## config.mk

```make
export PLATFORM = asap7
export DESIGN_NAME = seq_detector_param_flat
export DESIGN_NICKNAME = d
export VERILOG_FILES = /design/src/rtl/seq_detector_param_if.sv /design/src/rtl/seq_detector_param.sv /design/src/flat_wrapper.sv
export SDC_FILE = /design/constraint.sdc
export NUM_CORES = 1
export LEC_CHECK = 0
export ABC_AREA = 1
export BUFFER_PORTS_ARGS = -buffer_cell BUFx4_ASAP7_75t_R
export CAP_MARGIN = 20
export CORE_UTILIZATION = 30
export CORNER = BC
export DETAILED_ROUTE_END_ITERATION = 12
export MAX_ROUTING_LAYER = M5
export SYNTH_ARGS = -nofsm -noshare
export SYNTH_HDL_FRONTEND = slang
export SYNTH_SLANG_ARGS = --single-unit
```

## constraint.sdc

```tcl
# times in ps, capacitances in fF
create_clock -name clk -period 530 [get_ports clk]
set_input_delay 106 -clock clk [delete_from_list [all_inputs] [get_ports clk]]
set_output_delay 106 -clock clk [all_outputs]
set_load 5 [all_outputs]
```

## src/rtl/seq_detector_param_if.sv

```systemverilog
// Bus bundle for seq_detector_param: serial data, config load and match outputs.
// The master side (stream source / config owner) drives data and config,
// the slave side (the detector) returns the match pulse and the match count.
interface seq_detector_param_if #(
    parameter int PAT_W = 16,
    parameter int LEN_W = 5,
    parameter int CNT_W = 8
);
    logic             in;
    logic             in_valid;
    logic             cfg_load;
    logic [PAT_W-1:0] cfg_pat;
    logic [LEN_W-1:0] cfg_len;
    logic             cfg_ovl;
    logic             out;
    logic [CNT_W-1:0] match_cnt;

    modport master (
        output in, in_valid, cfg_load, cfg_pat, cfg_len, cfg_ovl,
        input  out, match_cnt
    );

    modport slave (
        input  in, in_valid, cfg_load, cfg_pat, cfg_len, cfg_ovl,
        output out, match_cnt
    );
endinterface

```

## src/rtl/seq_detector_param.sv

```systemverilog
// seq_detector_param: runtime-programmable serial sequence detector (Mealy).
// Pattern (1..PAT_W bits, MSB first), length and overlap mode load at runtime;
// out fires combinationally in the cycle the final matching bit is presented.
// Optional feature macro: SEQDET_MATCH_CNT_EN -- when defined, a saturating
// match counter drives match_cnt; when undefined, match_cnt is tied to 0.
module seq_detector_param #(
    parameter int               PAT_W       = 16,
    parameter int               LEN_W       = 5,
    parameter int               CNT_W       = 8,
    parameter logic [PAT_W-1:0] PAT_DEF     = PAT_W'(16'hA),
    parameter int               PAT_LEN_DEF = 4,
    parameter bit               OVL_DEF     = 1'b0
) (
    input logic                 clk,
    input logic                 rst,
    seq_detector_param_if.slave bus
);

    // History keeps only PAT_W-1 bits: the comparison window is {hist, in}
    // and never reaches above bit PAT_W-1, so an older bit is never looked at.
    logic [PAT_W-2:0] hist_q, hist_d;
    logic [LEN_W-1:0] fill_q, fill_d;
    logic [PAT_W-1:0] pat_q,  pat_d;
    logic [LEN_W-1:0] len_q,  len_d;
    logic             ovl_q,  ovl_d;

    logic [PAT_W-1:0] window;
    logic [PAT_W-1:0] bit_ok;
    logic             cfg_ok;
    logic             fill_ok;
    logic             pat_eq;
    logic             match;

    // Newest PAT_W bits of the stream including the bit on the wire now.
    assign window = {hist_q, bus.in};

    // A zero or over-long length disables detection but not history tracking.
    assign cfg_ok = (len_q != '0) && ({1'b0, len_q} <= (LEN_W+1)'(PAT_W));

    // fill >= len-1 written as fill+1 >= len so len=0 cannot underflow.
    assign fill_ok = (({1'b0, fill_q} + (LEN_W+1)'(1)) >= {1'b0, len_q});

    // Per-bit compare; bits at or above len are don't-care.
    for (genvar i = 0; i < PAT_W; i++) begin : g_cmp
        assign bit_ok[i] = ((LEN_W+1)'(i) >= {1'b0, len_q}) || (window[i] == pat_q[i]);
    end
    assign pat_eq = &bit_ok;

    // A cfg_load cycle drops its input bit, and reset forces the pulse low.
    assign match = !rst && !bus.cfg_load && bus.in_valid && cfg_ok && fill_ok && pat_eq;

    assign bus.out = match;

    // Next-state for config and history; config load outranks the data bit.
    always_comb begin
        hist_d = hist_q;
        fill_d = fill_q;
        pat_d  = pat_q;
        len_d  = len_q;
        ovl_d  = ovl_q;
        if (bus.cfg_load) begin
            pat_d  = bus.cfg_pat;
            len_d  = bus.cfg_len;
            ovl_d  = bus.cfg_ovl;
            hist_d = '0;
            fill_d = '0;
        end else if (bus.in_valid) begin
            if (match && !ovl_q) begin
                // Non-overlapping: the next match must be built from fresh bits.
                hist_d = '0;
                fill_d = '0;
            end else begin
                hist_d = window[PAT_W-2:0];
                fill_d = (fill_q == LEN_W'(PAT_W)) ? fill_q : fill_q + LEN_W'(1);
            end
        end
    end

    // State registers; reset returns the build-time default pattern.
    always_ff @(posedge clk) begin
        if (rst) begin
            hist_q <= '0;
            fill_q <= '0;
            pat_q  <= PAT_DEF;
            len_q  <= LEN_W'(PAT_LEN_DEF);
            ovl_q  <= OVL_DEF;
        end else begin
            hist_q <= hist_d;
            fill_q <= fill_d;
            pat_q  <= pat_d;
            len_q  <= len_d;
            ovl_q  <= ovl_d;
        end
    end

`ifdef SEQDET_MATCH_CNT_EN
    logic [CNT_W-1:0] cnt_q, cnt_d;

    // Saturating match count, cleared by a config load.
    always_comb begin
        cnt_d = cnt_q;
        if (bus.cfg_load) begin
            cnt_d = '0;
        end else if (match && (cnt_q != {CNT_W{1'b1}})) begin
            cnt_d = cnt_q + CNT_W'(1);
        end
    end

    // Counter register.
    always_ff @(posedge clk) begin
        if (rst) begin
            cnt_q <= '0;
        end else begin
            cnt_q <= cnt_d;
        end
    end

    assign bus.match_cnt = cnt_q;
`else
    assign bus.match_cnt = {CNT_W{1'b0}};
`endif

endmodule

```

## src/flat_wrapper.sv

```systemverilog
// flat-port wrapper written by rule: the top's interface ports become plain ports
module seq_detector_param_flat 
#(
    parameter int               PAT_W       = 16,
    parameter int               LEN_W       = 5,
    parameter int               CNT_W       = 8,
    parameter logic [PAT_W-1:0] PAT_DEF     = PAT_W'(16'hA),
    parameter int               PAT_LEN_DEF = 4,
    parameter bit               OVL_DEF     = 1'b0
)
  (clk, rst, bus_in, bus_in_valid, bus_cfg_load, bus_cfg_pat, bus_cfg_len, bus_cfg_ovl, bus_out, bus_match_cnt);
  seq_detector_param_if #(.PAT_W(PAT_W), .LEN_W(LEN_W), .CNT_W(CNT_W)) bus_i ();
  input logic clk;
  input logic rst;
  input wire logic [$bits(bus_i.in)-1:0] bus_in;
  input wire logic [$bits(bus_i.in_valid)-1:0] bus_in_valid;
  input wire logic [$bits(bus_i.cfg_load)-1:0] bus_cfg_load;
  input wire logic [$bits(bus_i.cfg_pat)-1:0] bus_cfg_pat;
  input wire logic [$bits(bus_i.cfg_len)-1:0] bus_cfg_len;
  input wire logic [$bits(bus_i.cfg_ovl)-1:0] bus_cfg_ovl;
  output wire logic [$bits(bus_i.out)-1:0] bus_out;
  output wire logic [$bits(bus_i.match_cnt)-1:0] bus_match_cnt;
  assign bus_i.in = bus_in;
  assign bus_i.in_valid = bus_in_valid;
  assign bus_i.cfg_load = bus_cfg_load;
  assign bus_i.cfg_pat = bus_cfg_pat;
  assign bus_i.cfg_len = bus_cfg_len;
  assign bus_i.cfg_ovl = bus_cfg_ovl;
  assign bus_out = bus_i.out;
  assign bus_match_cnt = bus_i.match_cnt;
  seq_detector_param #(.PAT_W(PAT_W), .LEN_W(LEN_W), .CNT_W(CNT_W), .PAT_DEF(PAT_DEF), .PAT_LEN_DEF(PAT_LEN_DEF), .OVL_DEF(OVL_DEF)) u_core (.clk(clk), .rst(rst), .bus(bus_i));
endmodule
```

==> results of run 1 <==
[placed cells by master (no fill, tap or decap), types with 3 or more instances in the layout]
| cell type | netlist | final |
|---|---|---|
| AND2x2 | 6 | 6 |
| AO21x1 | 4 | 4 |
| AOI21x1 | 32 | 32 |
| BUFx4 | 0 | 32 |
| DFFHQNx1 | 42 | 42 |
| INVx1 | 33 | 33 |
| NAND2x1 | 58 | 58 |
| NAND2x2 | 3 | 3 |
| NAND3x1 | 20 | 20 |
| NOR2x1 | 23 | 23 |
| NOR3x1 | 4 | 4 |
| OA211x2 | 17 | 17 |
| OA21x2 | 6 | 6 |
| OAI21x1 | 13 | 13 |
| TIELOx1 | 1 | 8 |
| XNOR2x2 | 11 | 11 |
| XOR2x2 | 10 | 10 |
[worst min path at each step]
stage,startpoint,to,slack [ps]
2_1_floorplan,u_core.pat_q[1],u_core.pat_q[1],37
3_3_place_gp,u_core.pat_q[1],u_core.pat_q[1],38
3_5_place_dp,u_core.pat_q[1],u_core.pat_q[1],38
4_1_cts,u_core.pat_q[1],u_core.pat_q[1],38
5_1_grt,u_core.pat_q[1],u_core.pat_q[1],39
6_report,u_core.pat_q[1],u_core.pat_q[1],38
[worst max-delay path: stages]
cell	delay, ps
BUFx4	29
INVx1	19
NOR3x1	12
NAND2x1	11
NOR2x1	9
NAND2x1	11
NOR3x1	11
NAND3x1	12
NOR2x1	15
BUFx4	26
[power by group through the flow]
stage,clock (W),sequential [W],combinational [W]
after floorplan,0,0.000132,0.0000520
after global placement,0,0.000136,0.0000561
after detailed placement,0,0.000136,0.0000561
after CTS,0.000107,0.000131,0.0000563
after global routing,0.000110,0.000132,0.0000588
final,0.000106,0.000131,0.0000561
[sequential cells by signal (all words and copies together) (netlist names)]
register	cells
u_core.fill_q	5
u_core.hist_q	15
u_core.len_q	5
u_core.ovl_q	1
u_core.pat_q	16
[layout make-up]
| class | instances | share of cell area, % |
|---|---|---|
| repair buffers | 29 | 6.53 |
| multi-input cells | 212 | 53.5 |
| tie cells | 8 | 0.780 |
| inverters | 35 | 3.48 |
| clock buffers | 8 | 2.89 |
| well taps | 84 | 5.46 |
| flip-flops and latches | 42 | 27.3 |
[synth_stat cells (3+ instances only)]
master | count | share of area, %
NAND2x1 | 58 | 13
DFFHQNx1 | 42 | 31
INVx1 | 33 | 3.6
AOI21x1 | 32 | 9.3
NOR2x1 | 23 | 5.0
NAND3x1 | 20 | 8.0
BUFx2 | 18 | 3.3
OA211x2 | 17 | 5.0
OAI21x1 | 13 | 3.8
XNOR2x2 | 11 | 4.4
XOR2x2 | 10 | 4.0
AND2x2 | 6 | 1.3
OA21x2 | 6 | 1.5
AO21x1 | 4 | 0.87
BUFx6f | 4 | 1.5
NOR3x1 | 4 | 1.6
NAND2x2 | 3 | 1.1
[kinds of logic after synthesis]
group                  after synthesis  synth area share [%]
XOR/XNOR                            21                  8.41
other                                1                 0.109
buffers and inverters               60                  9.36
flip-flops                          42                  30.6
AO/OA/AOI/OAI                       72                  20.5
AND/OR/NAND/NOR                    119                  31.1
[through the flow]
| step | utilization, % | area [sq um] | hold WS (ps) |
|---|---|---|---|
| 5_1_grt | 34.4 | 44.8 | 38.5 |
| 6_report | 34.4 | 44.8 | 38.0 |
| 2_1_floorplan | - | 40.4 | 36.7 |
| 3_5_place_dp | 33.4 | 43.6 | 37.7 |
| 3_3_place_gp | 33.4 | 43.6 | 37.9 |
| 4_1_cts | 34.4 | 44.8 | 37.8 |
[routing by layer]
layer | up-vias | part of all wire [%]
M5 | 0 | 4.4
M6 | 0 | 0
M2 | 1292 | 44
M7 | - | 0
M4 | 28 | 4.1
M1 | 1026 | -
M3 | 66 | 47
==> key figures, run 1 <==
Timing
  • Setup violations, final: 0
  • Min Tclk post-route: 372 ps
  • Final hold violations: 0
  • Final count of pins violating max slew: 0
  • PnR worst setup slack: 158 ps
  • Max Freq: 2.69 GHz
  • Worst slew pin tran: 215 ps
  • Final TNS setup: 0 ps
  • Post-route clock period utilization: 70.1%
  • Relative max-transition margin: 32.7%
  • RSZ-0062 raised after global routing: false
  • Clk_skew: 2.75 ps

Finish
  • NumNets Final: 360
  • Storage cell area: 12.2 sq um
  • Filler cells: 635
  • Synthesis-to-finish area growth: 12.0%
  • Diode count: 0
  • Non-filler cells, final: 418
  • Share of cells above drive strength 1: 28.4%
  • Multi-input logic area: 24.0 sq um

Yosys
  • Yosys reg bits: 42
  • Netlist cell types: 24
  • Syn avg cell area: 0.127 sq um
  • Async S/R FF share, synth: 0%
  • Synth Instances: 315
  • Ys flop type: DFFHQNx1
  • Mapped cell area: 40.1 sq um
  • Ys Warns: 1
  • Seq/Total Area, Yosys: 30.6%

Power and ir drop
  • Leakage: 27.1 nW
  • Maximum vdd drop: 2.57 mV
  • Gate power share: 19.1%
  • Internal power: 0.000215 W
  • Power per cell area: 6550 nW/um^2
  • Switching portion of total power: 26.8%
  • Overall power: 0.000294 W
  • Sequential Power Share: 44.7%
  • Clk pwr share: 36.2%
  • P_sw: 0.0000786 W

Detailed routing
  • DRT M2 WL: 292 um
  • Drt drc: 0
  • M4 WL: 27 um
  • Final ANT Viol Nets: 0
  • Mean routed wirelength per cell: 1.58 um
  • DR vias: 2412
  • Final wirelength: 660 um
  • Initial drt markers: 51
  • M3 Routed Length: 310 um
  • DR vias/cell: 5.77
  • Drt pass-1 iters: 3

CTS
  • Post_cts resized: 0
  • H-tree levels: 2
  • Cts hold-fix bufs: 0
  • Clk buf depth: 2
  • Setup bufs post-CTS: 0
  • Root buffer cell: BUFx4
  • Worst skew pair latency: 43 ps
  • CTS tree: built
  • Clk sinks: 42
  • CTS Buf Count: 5
  • Worst-path clk slew: 19 ps

Floorplan
  • Std-Cell Rows: 42
  • Starting Density: 30.7%
  • # IOs: 36
  • Die outline width: 13.6 um
  • Die Ht: 13.6 um
  • Core area: 130 sq um
  • Die area: 184 sq um

Worst setup path
  • Crit end category: output pin
  • CP Class: in2out
  • Reg-to-Reg End: u_core.fill_q[3]
  • FF-to-FF path depth: 12
  • Worst R2R Setup Slack: 227 ps
  • Startpoint types: input pin
  • Data required, critical path: 424 ps
  • Critical path fanouts, max: 19
  • R2r startpoint: u_core.len_q[4]
  • WP data arrival: 266 ps
  • Crit path to: bus_out
  • CP startpoint: bus_in_valid

Global route
  • M2 Use GR: 10.9%
  • M3 Use GR: 8.88%
  • Gr busiest metal: M2
  • Pin count of the biggest net entering global routing: 37
  • Total grt overflow: 0
  • GRT M4 Usage: 1.44%
  • GRT Overall Usage: 6.08%
  • First-pass GRT wire length: 1080 um
  • Vias in the first global route: 2383

Job
  • Max Cap Viol: 0

Place
  • Global placer's final weighted congestion: 0.574
  • Placed cell count: 410
  • Pre-CTS setup slack: 158 ps
  • Dpl hpwl: 532 um
  • IO Port Bufs: 27

Min path
  • Hold crit path type: reg2reg
  • Hold Path Depth: 1

Status
  • Run status: complete, no violations
Note: power is estimated with default switching activity, not from simulation.
==> inputs of run 2 (changes only) <==
==> constraint.sdc (replaced) <==
# times in ps, capacitances in fF
create_clock -name clk -period 380 [get_ports clk]
set_input_delay 76 -clock clk [delete_from_list [all_inputs] [get_ports clk]]
set_output_delay 76 -clock clk [all_outputs]
set_load 5 [all_outputs]
==> run 2 against run 1 <==
  * First-iteration DRC count is 3.9% lower
  * Clock skew increased by 1.0 ps
  * Die area stayed put
  * Register-to-register slack got worse by 120 ps
  * Combinational power rose by 39%
  * Routed wire length up 3.6%
  * Clock power grew 8%
  * Sequential share of layout area increased by 0.12 points
==> key figures, run 2 (synthesis results as in run 1) <==
Status
  • Run status: complete, no violations

Timing
  • Relative max-transition margin: 68.5% (+36 points)
  • Final count of pins violating max slew: 0 (unchanged)
  • Max Freq: 2.94 GHz
  • Post-route clock period utilization: 89.6%
  • Worst slew pin tran: 101 ps (-114 ps)
  • Clk_skew: 3.75 ps (+0.998 ps)
  • Final hold violations: 0 (unchanged)
  • Min Tclk post-route: 341 ps
  • Final TNS setup: 0 ps (unchanged)
  • RSZ-0062 raised after global routing: false
  • Setup violations, final: 0 (unchanged)

Worst setup path
  • Data required, critical path: 304 ps (-120 ps)
  • Critical path fanouts, max: 9 (-10)
  • Startpoint types: flip-flop
  • FF-to-FF path depth: 10 (-2)
  • WP data arrival: 265 ps (about the same)
  • Crit end category: output pin
  • R2r startpoint: u_core.len_q[4]
  • Reg-to-Reg End: u_core.hist_q[11]
  • Worst R2R Setup Slack: 106 ps (-122 ps)
  • CP Class: reg2out

CTS
  • Cts hold-fix bufs: 0 (unchanged)
  • Setup bufs post-CTS: 0 (unchanged)
  • Clk sinks: 42 (unchanged)
  • CTS Buf Count: 5 (unchanged)
  • Worst-path clk slew: 20 ps (about the same)
  • H-tree levels: 2 (unchanged)
  • Post_cts resized: 0 (unchanged)
  • Clk buf depth: 2 (unchanged)
  • Root buffer cell: BUFx4
  • Worst skew pair latency: 45 ps (+2 ps)
  • CTS tree: built

Power and ir drop
  • Power per cell area: 8420 nW/um^2 (+29%)
  • Leakage: 26.9 nW (-0.87%)
  • Maximum vdd drop: 2.46 mV (-4.2%)

Global route
  • Total grt overflow: 0 (unchanged)
  • GRT Overall Usage: 6.32% (+0.24 points)
  • First-pass GRT wire length: 1130 um (+4.3%)
  • Pin count of the biggest net entering global routing: 21 (-43%)
  • Vias in the first global route: 2443 (+2.5%)

Place
  • Global placer's final weighted congestion: 0.580 (+1.1%)
  • Dpl hpwl: 546 um (+2.6%)
  • IO Port Bufs: 27 (unchanged)
  • Placed cell count: 412 (+0.49%)

Finish
  • Most flop-heavy register: u_core.pat_q
  • Synthesis-to-finish area growth: 11.5%
  • Commonest non-fill, non-tap cell in the layout: NAND2x1
  • Diode count: 0 (unchanged)
  • Max FFs per register: 16 (unchanged)
  • NumNets Final: 362 (+0.56%)
  • Non-filler cells, final: 420 (+0.48%)
  • Share of cells above drive strength 1: 28.9% (+0.43 points)
  • Regs by FF count: u_core.pat_q: 16 flops, u_core.hist_q: 15 flops
  • Leading cell types in the layout, fill and taps excluded: NAND2x1, DFFHQNx1, INVx1

Floorplan
  • Std-Cell Rows: 42 (unchanged)
  • # IOs: 36 (unchanged)
  • Die area: 184 sq um (unchanged)
  • Die Ht: 13.6 um (unchanged)
  • Die outline width: 13.6 um (unchanged)
  • Starting Density: 30.7% (unchanged)
  • Core area: 130 sq um (unchanged)

Min path
  • Hold crit path type: reg2reg
  • Hold EP: u_core.pat_q[1]
  • Hold wc startpoint: u_core.pat_q[1]
  • Hold Path Depth: 1 (unchanged)

Detailed routing
  • DR vias: 2439 (+1.1%)
  • Mean routed wirelength per cell: 1.63 um (+3.1%)
  • Final ANT Viol Nets: 0 (unchanged)
  • Drt pass-1 iters: 3 (unchanged)
  • Final wirelength: 684 um (+3.6%)
  • Drt drc: 0 (unchanged)
  • DR vias/cell: 5.81 (+0.64%)
  • Initial drt markers: 49 (-3.9%)

Job
  • Max Cap Viol: 0 (unchanged)
run 2: changes by cell type in the layout (fill, tap and decap cells not counted):
cell / change
INVx6: +1
BUFx3: +2
BUFx4f: -1
INVx3: +1
BUFx24: -1
run 2: cell type report:
type,instances,area (sq um)
Fill cell,642,85.8
Multi-Input combinational cell,212,24.0
Sequential cell,42,12.2
Timing Repair Buffer,31,3.11
Tap cell,84,2.45
Inverter,35,1.56
Clock buffer,6,0.744
Tie cell,8,0.350
Clock inverter,2,0.190
run 2: worst max-delay path by stage:
stage / to / from / depth (start not counted) / slack, ps
4_1_cts: bus_out / u_core.len_q[4] / 9 / 39
5_1_grt: bus_out / u_core.len_q[4] / 9 / 26
2_1_floorplan: bus_out / bus_in_valid / 9 / 101
3_5_place_dp: bus_out / bus_in_valid / 10 / 66
3_3_place_gp: bus_out / bus_in_valid / 10 / 67
6_report: bus_out / u_core.len_q[4] / 9 / 39
run 2: power by group:
part | leakage (nW) | switching (W) | total, W | internal, W
registers | 6.75 | 0.0000107 | 0.000183 | 0.000172
clock network | 0.756 | 0.0000618 | 0.000115 | 0.0000533
logic | 19.4 | 0.0000414 | 0.0000779 | 0.0000365
run 2: critical path, cell delays in order (launching register included):
cell	delay (ps)
DFFHQNx1	68
NAND2x2	32
INVx2	13
AO21x1	17
AND2x2	16
NAND2x2	9
INVx1	9
NAND3x1	13
NOR2x1	16
BUFx4	26
run 2: layer usage:
metal | up-vias | track usage (%) | wire [um]
M5 | 0 | 1.15 | 22
M4 | 27 | 1.77 | 36
M6 | 0 | - | 0
M2 | 1315 | 10.8 | 284
M7 | - | - | 0
M3 | 67 | 9.77 | 342
M1 | 1030 | - | -
run 2: metrics by stage:
step / total power [W] / setup slack (ps) / hold WS (ps) / cell area, sq um / util (%)
floorplan: 0.000257 / 101 / 36.7 / 40.4 / -
global placement: 0.000267 / 67.3 / 37.6 / 43.7 / 33.5
detailed placement: 0.000268 / 65.8 / 38.0 / 43.7 / 33.5
global route: 0.000388 / 25.7 / 40.2 / 44.7 / 34.2
finish: 0.000376 / 39.4 / 38.6 / 44.7 / 34.2
CTS: 0.000379 / 38.9 / 38.2 / 44.7 / 34.2
==> inputs of run 3 (changes only) <==
--- a/config.mk
+++ b/config.mk
@@ -6,12 +6,13 @@
 export NUM_CORES = 1
 export LEC_CHECK = 0
 export ABC_AREA = 1
-export BUFFER_PORTS_ARGS = -buffer_cell BUFx4_ASAP7_75t_R
+export BUFFER_PORTS_ARGS = -buffer_cell BUFx3_ASAP7_75t_R
 export CAP_MARGIN = 20
 export CORE_UTILIZATION = 30
 export CORNER = BC
 export DETAILED_ROUTE_END_ITERATION = 12
 export MAX_ROUTING_LAYER = M5
+export RECOVER_POWER = 25
 export SYNTH_ARGS = -nofsm -noshare
 export SYNTH_HDL_FRONTEND = slang
 export SYNTH_SLANG_ARGS = --single-unit
==> run 3 against run 2 <==
  * Routed wire length shrank 0.15%
  * Sequential power is essentially flat
  * Global-route usage is 0.17 points lower
  * Register-to-register slack better by 2 ps
  * Worst hold slack worse by 0.55 ps
  * Utilization is 0.45 points lower
  * Flip-flop and latch count unchanged
  * Setup slack better by 5.6 ps
  * Critical path type unchanged
  * Critical endpoint unchanged
  * Largest power group unchanged
  * Highest routed layer unchanged
==> key figures, run 3 (synthesis results as in run 1) <==
Status
  • Run status: complete, no violations

Finish
  • NumNets Final: 362 (unchanged)
  • Most flop-heavy register: u_core.pat_q
  • Leading cell types in the layout, fill and taps excluded: NAND2x1, DFFHQNx1, INVx1
  • Regs by FF count: u_core.pat_q: 16 flops, u_core.hist_q: 15 flops
  • Filler cells: 664 (+3.4%)
  • Share of cells above drive strength 1: 28.9% (unchanged)
  • Diode count: 0 (unchanged)
  • Max FFs per register: 16 (unchanged)
  • Commonest non-fill, non-tap cell in the layout: NAND2x1
  • Synthesis-to-finish area growth: 10.0%

Floorplan
  • Core area: 130 sq um (unchanged)
  • Starting Density: 30.7% (unchanged)
  • # IOs: 36 (unchanged)
  • Die outline width: 13.6 um (unchanged)
  • Die area: 184 sq um (unchanged)
  • Std-Cell Rows: 42 (unchanged)
  • Die Ht: 13.6 um (unchanged)

CTS
  • Worst-path clk slew: 21 ps (about the same)
  • Post_cts resized: 0 (unchanged)
  • Cts hold-fix bufs: 0 (unchanged)
  • Root buffer cell: BUFx4
  • CTS tree: built
  • Clk buf depth: 2 (unchanged)
  • Setup bufs post-CTS: 0 (unchanged)
  • Worst skew pair latency: 43 ps (-2 ps)
  • Clk sinks: 42 (unchanged)
  • CTS Buf Count: 5 (unchanged)
  • H-tree levels: 2 (unchanged)

Worst setup path
  • Buf+Inv Stages, Crit Path: 2 (-1)
  • Critical path fanouts, max: 9 (unchanged)
  • Top delay family on crit path: simple AND/OR/NAND/NOR gates
  • WP data arrival: 259 ps (-6 ps)
  • R2r startpoint: u_core.len_q[2]
  • Crit end category: output pin
  • CP Class: reg2out
  • Top cell by count, worst path: NOR2x1
  • Reg-to-Reg End: u_core.hist_q[11]
  • Slowest stage delay, CP: 70 ps (+2 ps)
  • Data required, critical path: 304 ps (about the same)
  • Critical path cell sequence: NAND2x1 > NOR2x1 > AO21x1 > AND2x2 > NAND2x2 > INVx1 > NAND3x1 > NOR2x1 > BUFx3
  • Startpoint types: flip-flop
  • Worst R2R Setup Slack: 108 ps (+2 ps)
  • CP max stage cell: DFFHQNx1
  • FF-to-FF path depth: 10 (unchanged)

Timing
  • Worst slew pin tran: 102 ps (+0.931 ps)
  • Final TNS setup: 0 ps (unchanged)
  • Clk_skew: 3.00 ps (-0.756 ps)
  • Setup violations, final: 0 (unchanged)
  • RSZ-0062 raised after global routing: false
  • Final hold violations: 0 (unchanged)
  • PnR worst setup slack: 45.0 ps (+5.62 ps)
  • Min Tclk post-route: 335 ps (-5.62 ps)
  • Max Freq: 2.98 GHz (+1.7%)
  • Relative max-transition margin: 68.2% (-0.29 points)
  • Final count of pins violating max slew: 0 (unchanged)
  • Post-route clock period utilization: 88.2% (-1.5 points)

Detailed routing
  • Drt pass-1 iters: 3 (unchanged)
  • DR vias/cell: 5.72 (-1.4%)
  • DR vias: 2404 (-1.4%)
  • Drt drc: 0 (unchanged)
  • Mean routed wirelength per cell: 1.63 um (-0.15%)
  • Final wirelength: 683 um (-0.15%)
  • Initial drt markers: 34 (-31%)
  • Final ANT Viol Nets: 0 (unchanged)

Global route
  • First-pass GRT wire length: 1100 um (-2.7%)
  • GRT Overall Usage: 6.16% (-0.17 points)
  • Total grt overflow: 0 (unchanged)
  • Vias in the first global route: 2315 (-5.2%)
  • Pin count of the biggest net entering global routing: 21 (unchanged)

Power and ir drop
  • Leakage: 26.4 nW (-1.9%)
  • Overall power: 0.000358 W (-4.8%)
  • Maximum vdd drop: 2.35 mV (-4.5%)
  • Power per cell area: 8120 nW/um^2 (-3.6%)

Min path
  • Hold crit path type: reg2reg
  • Hold wc startpoint: u_core.pat_q[1]
  • Hold Path Depth: 1 (unchanged)
  • Hold EP: u_core.pat_q[1]

Job
  • Max Cap Viol: 0 (unchanged)

Place
  • IO Port Bufs: 27 (unchanged)
  • Dpl hpwl: 536 um (-1.7%)
  • Global placer's final weighted congestion: 0.571 (-1.7%)
  • Pre-CTS setup slack: 71.2 ps (+5.39 ps)
-- run 3: changes by cell type in the layout (fill, tap and decap cells not counted), sizes merged --
| cell | change |
|---|---|
| BUF | -1 |
| INV | +1 |
-- run 3: how the worst max path moves through the flow --
stage,startpoint,to,cells after the start
detailed placement,bus_in_valid,bus_out,10
finish,u_core.len_q[2],bus_out,9
floorplan,bus_in_valid,bus_out,9
global placement,bus_in_valid,bus_out,10
global route,u_core.len_q[4],bus_out,9
CTS,u_core.len_q[4],bus_out,9
-- run 3: cell type report --
class | instances | area, sq um | area share (%)
Sequential cell | 42 | 12.2 | 27.8
Clock inverter | 3 | 0.248 | 0.562
Inverter | 35 | 1.56 | 3.54
Tie cell | 8 | 0.350 | 0.794
Clock buffer | 5 | 0.510 | 1.16
Timing Repair Buffer | 31 | 2.70 | 6.12
Multi-Input combinational cell | 212 | 24.0 | 54.5
Tap cell | 84 | 2.45 | 5.56
-- run 3: power by group --
group          switching (W)  internal (W)  total (W)
clock network      0.0000619     0.0000368  0.0000987
registers          0.0000106      0.000172   0.000183
logic              0.0000414     0.0000349  0.0000764
-- run 3: per-stage QoR --
step / hold slack [ps] / cell area [sq um] / util [%] / instances
3_3_place_gp: 37.5 / 43.3 / 33.2 / 412
4_1_cts: 38.2 / 44.1 / 33.8 / 420
3_5_place_dp: 37.9 / 43.3 / 33.2 / 412
5_1_grt: 39.6 / 44.1 / 33.8 / 420
6_report: 38.1 / 44.1 / 33.8 / 420
2_1_floorplan: 36.7 / 40.4 / - / 322
-- run 3: per-layer routing --
metal | global-route usage [%] | wire, um | vias to the layer above
M7 | - | 0 | -
M3 | 9.43 | 333 | 64
M5 | 1.02 | 22 | 0
M4 | 1.61 | 33 | 26
M6 | - | 0 | 0
M1 | - | - | 1030
M2 | 10.8 | 293 | 1284
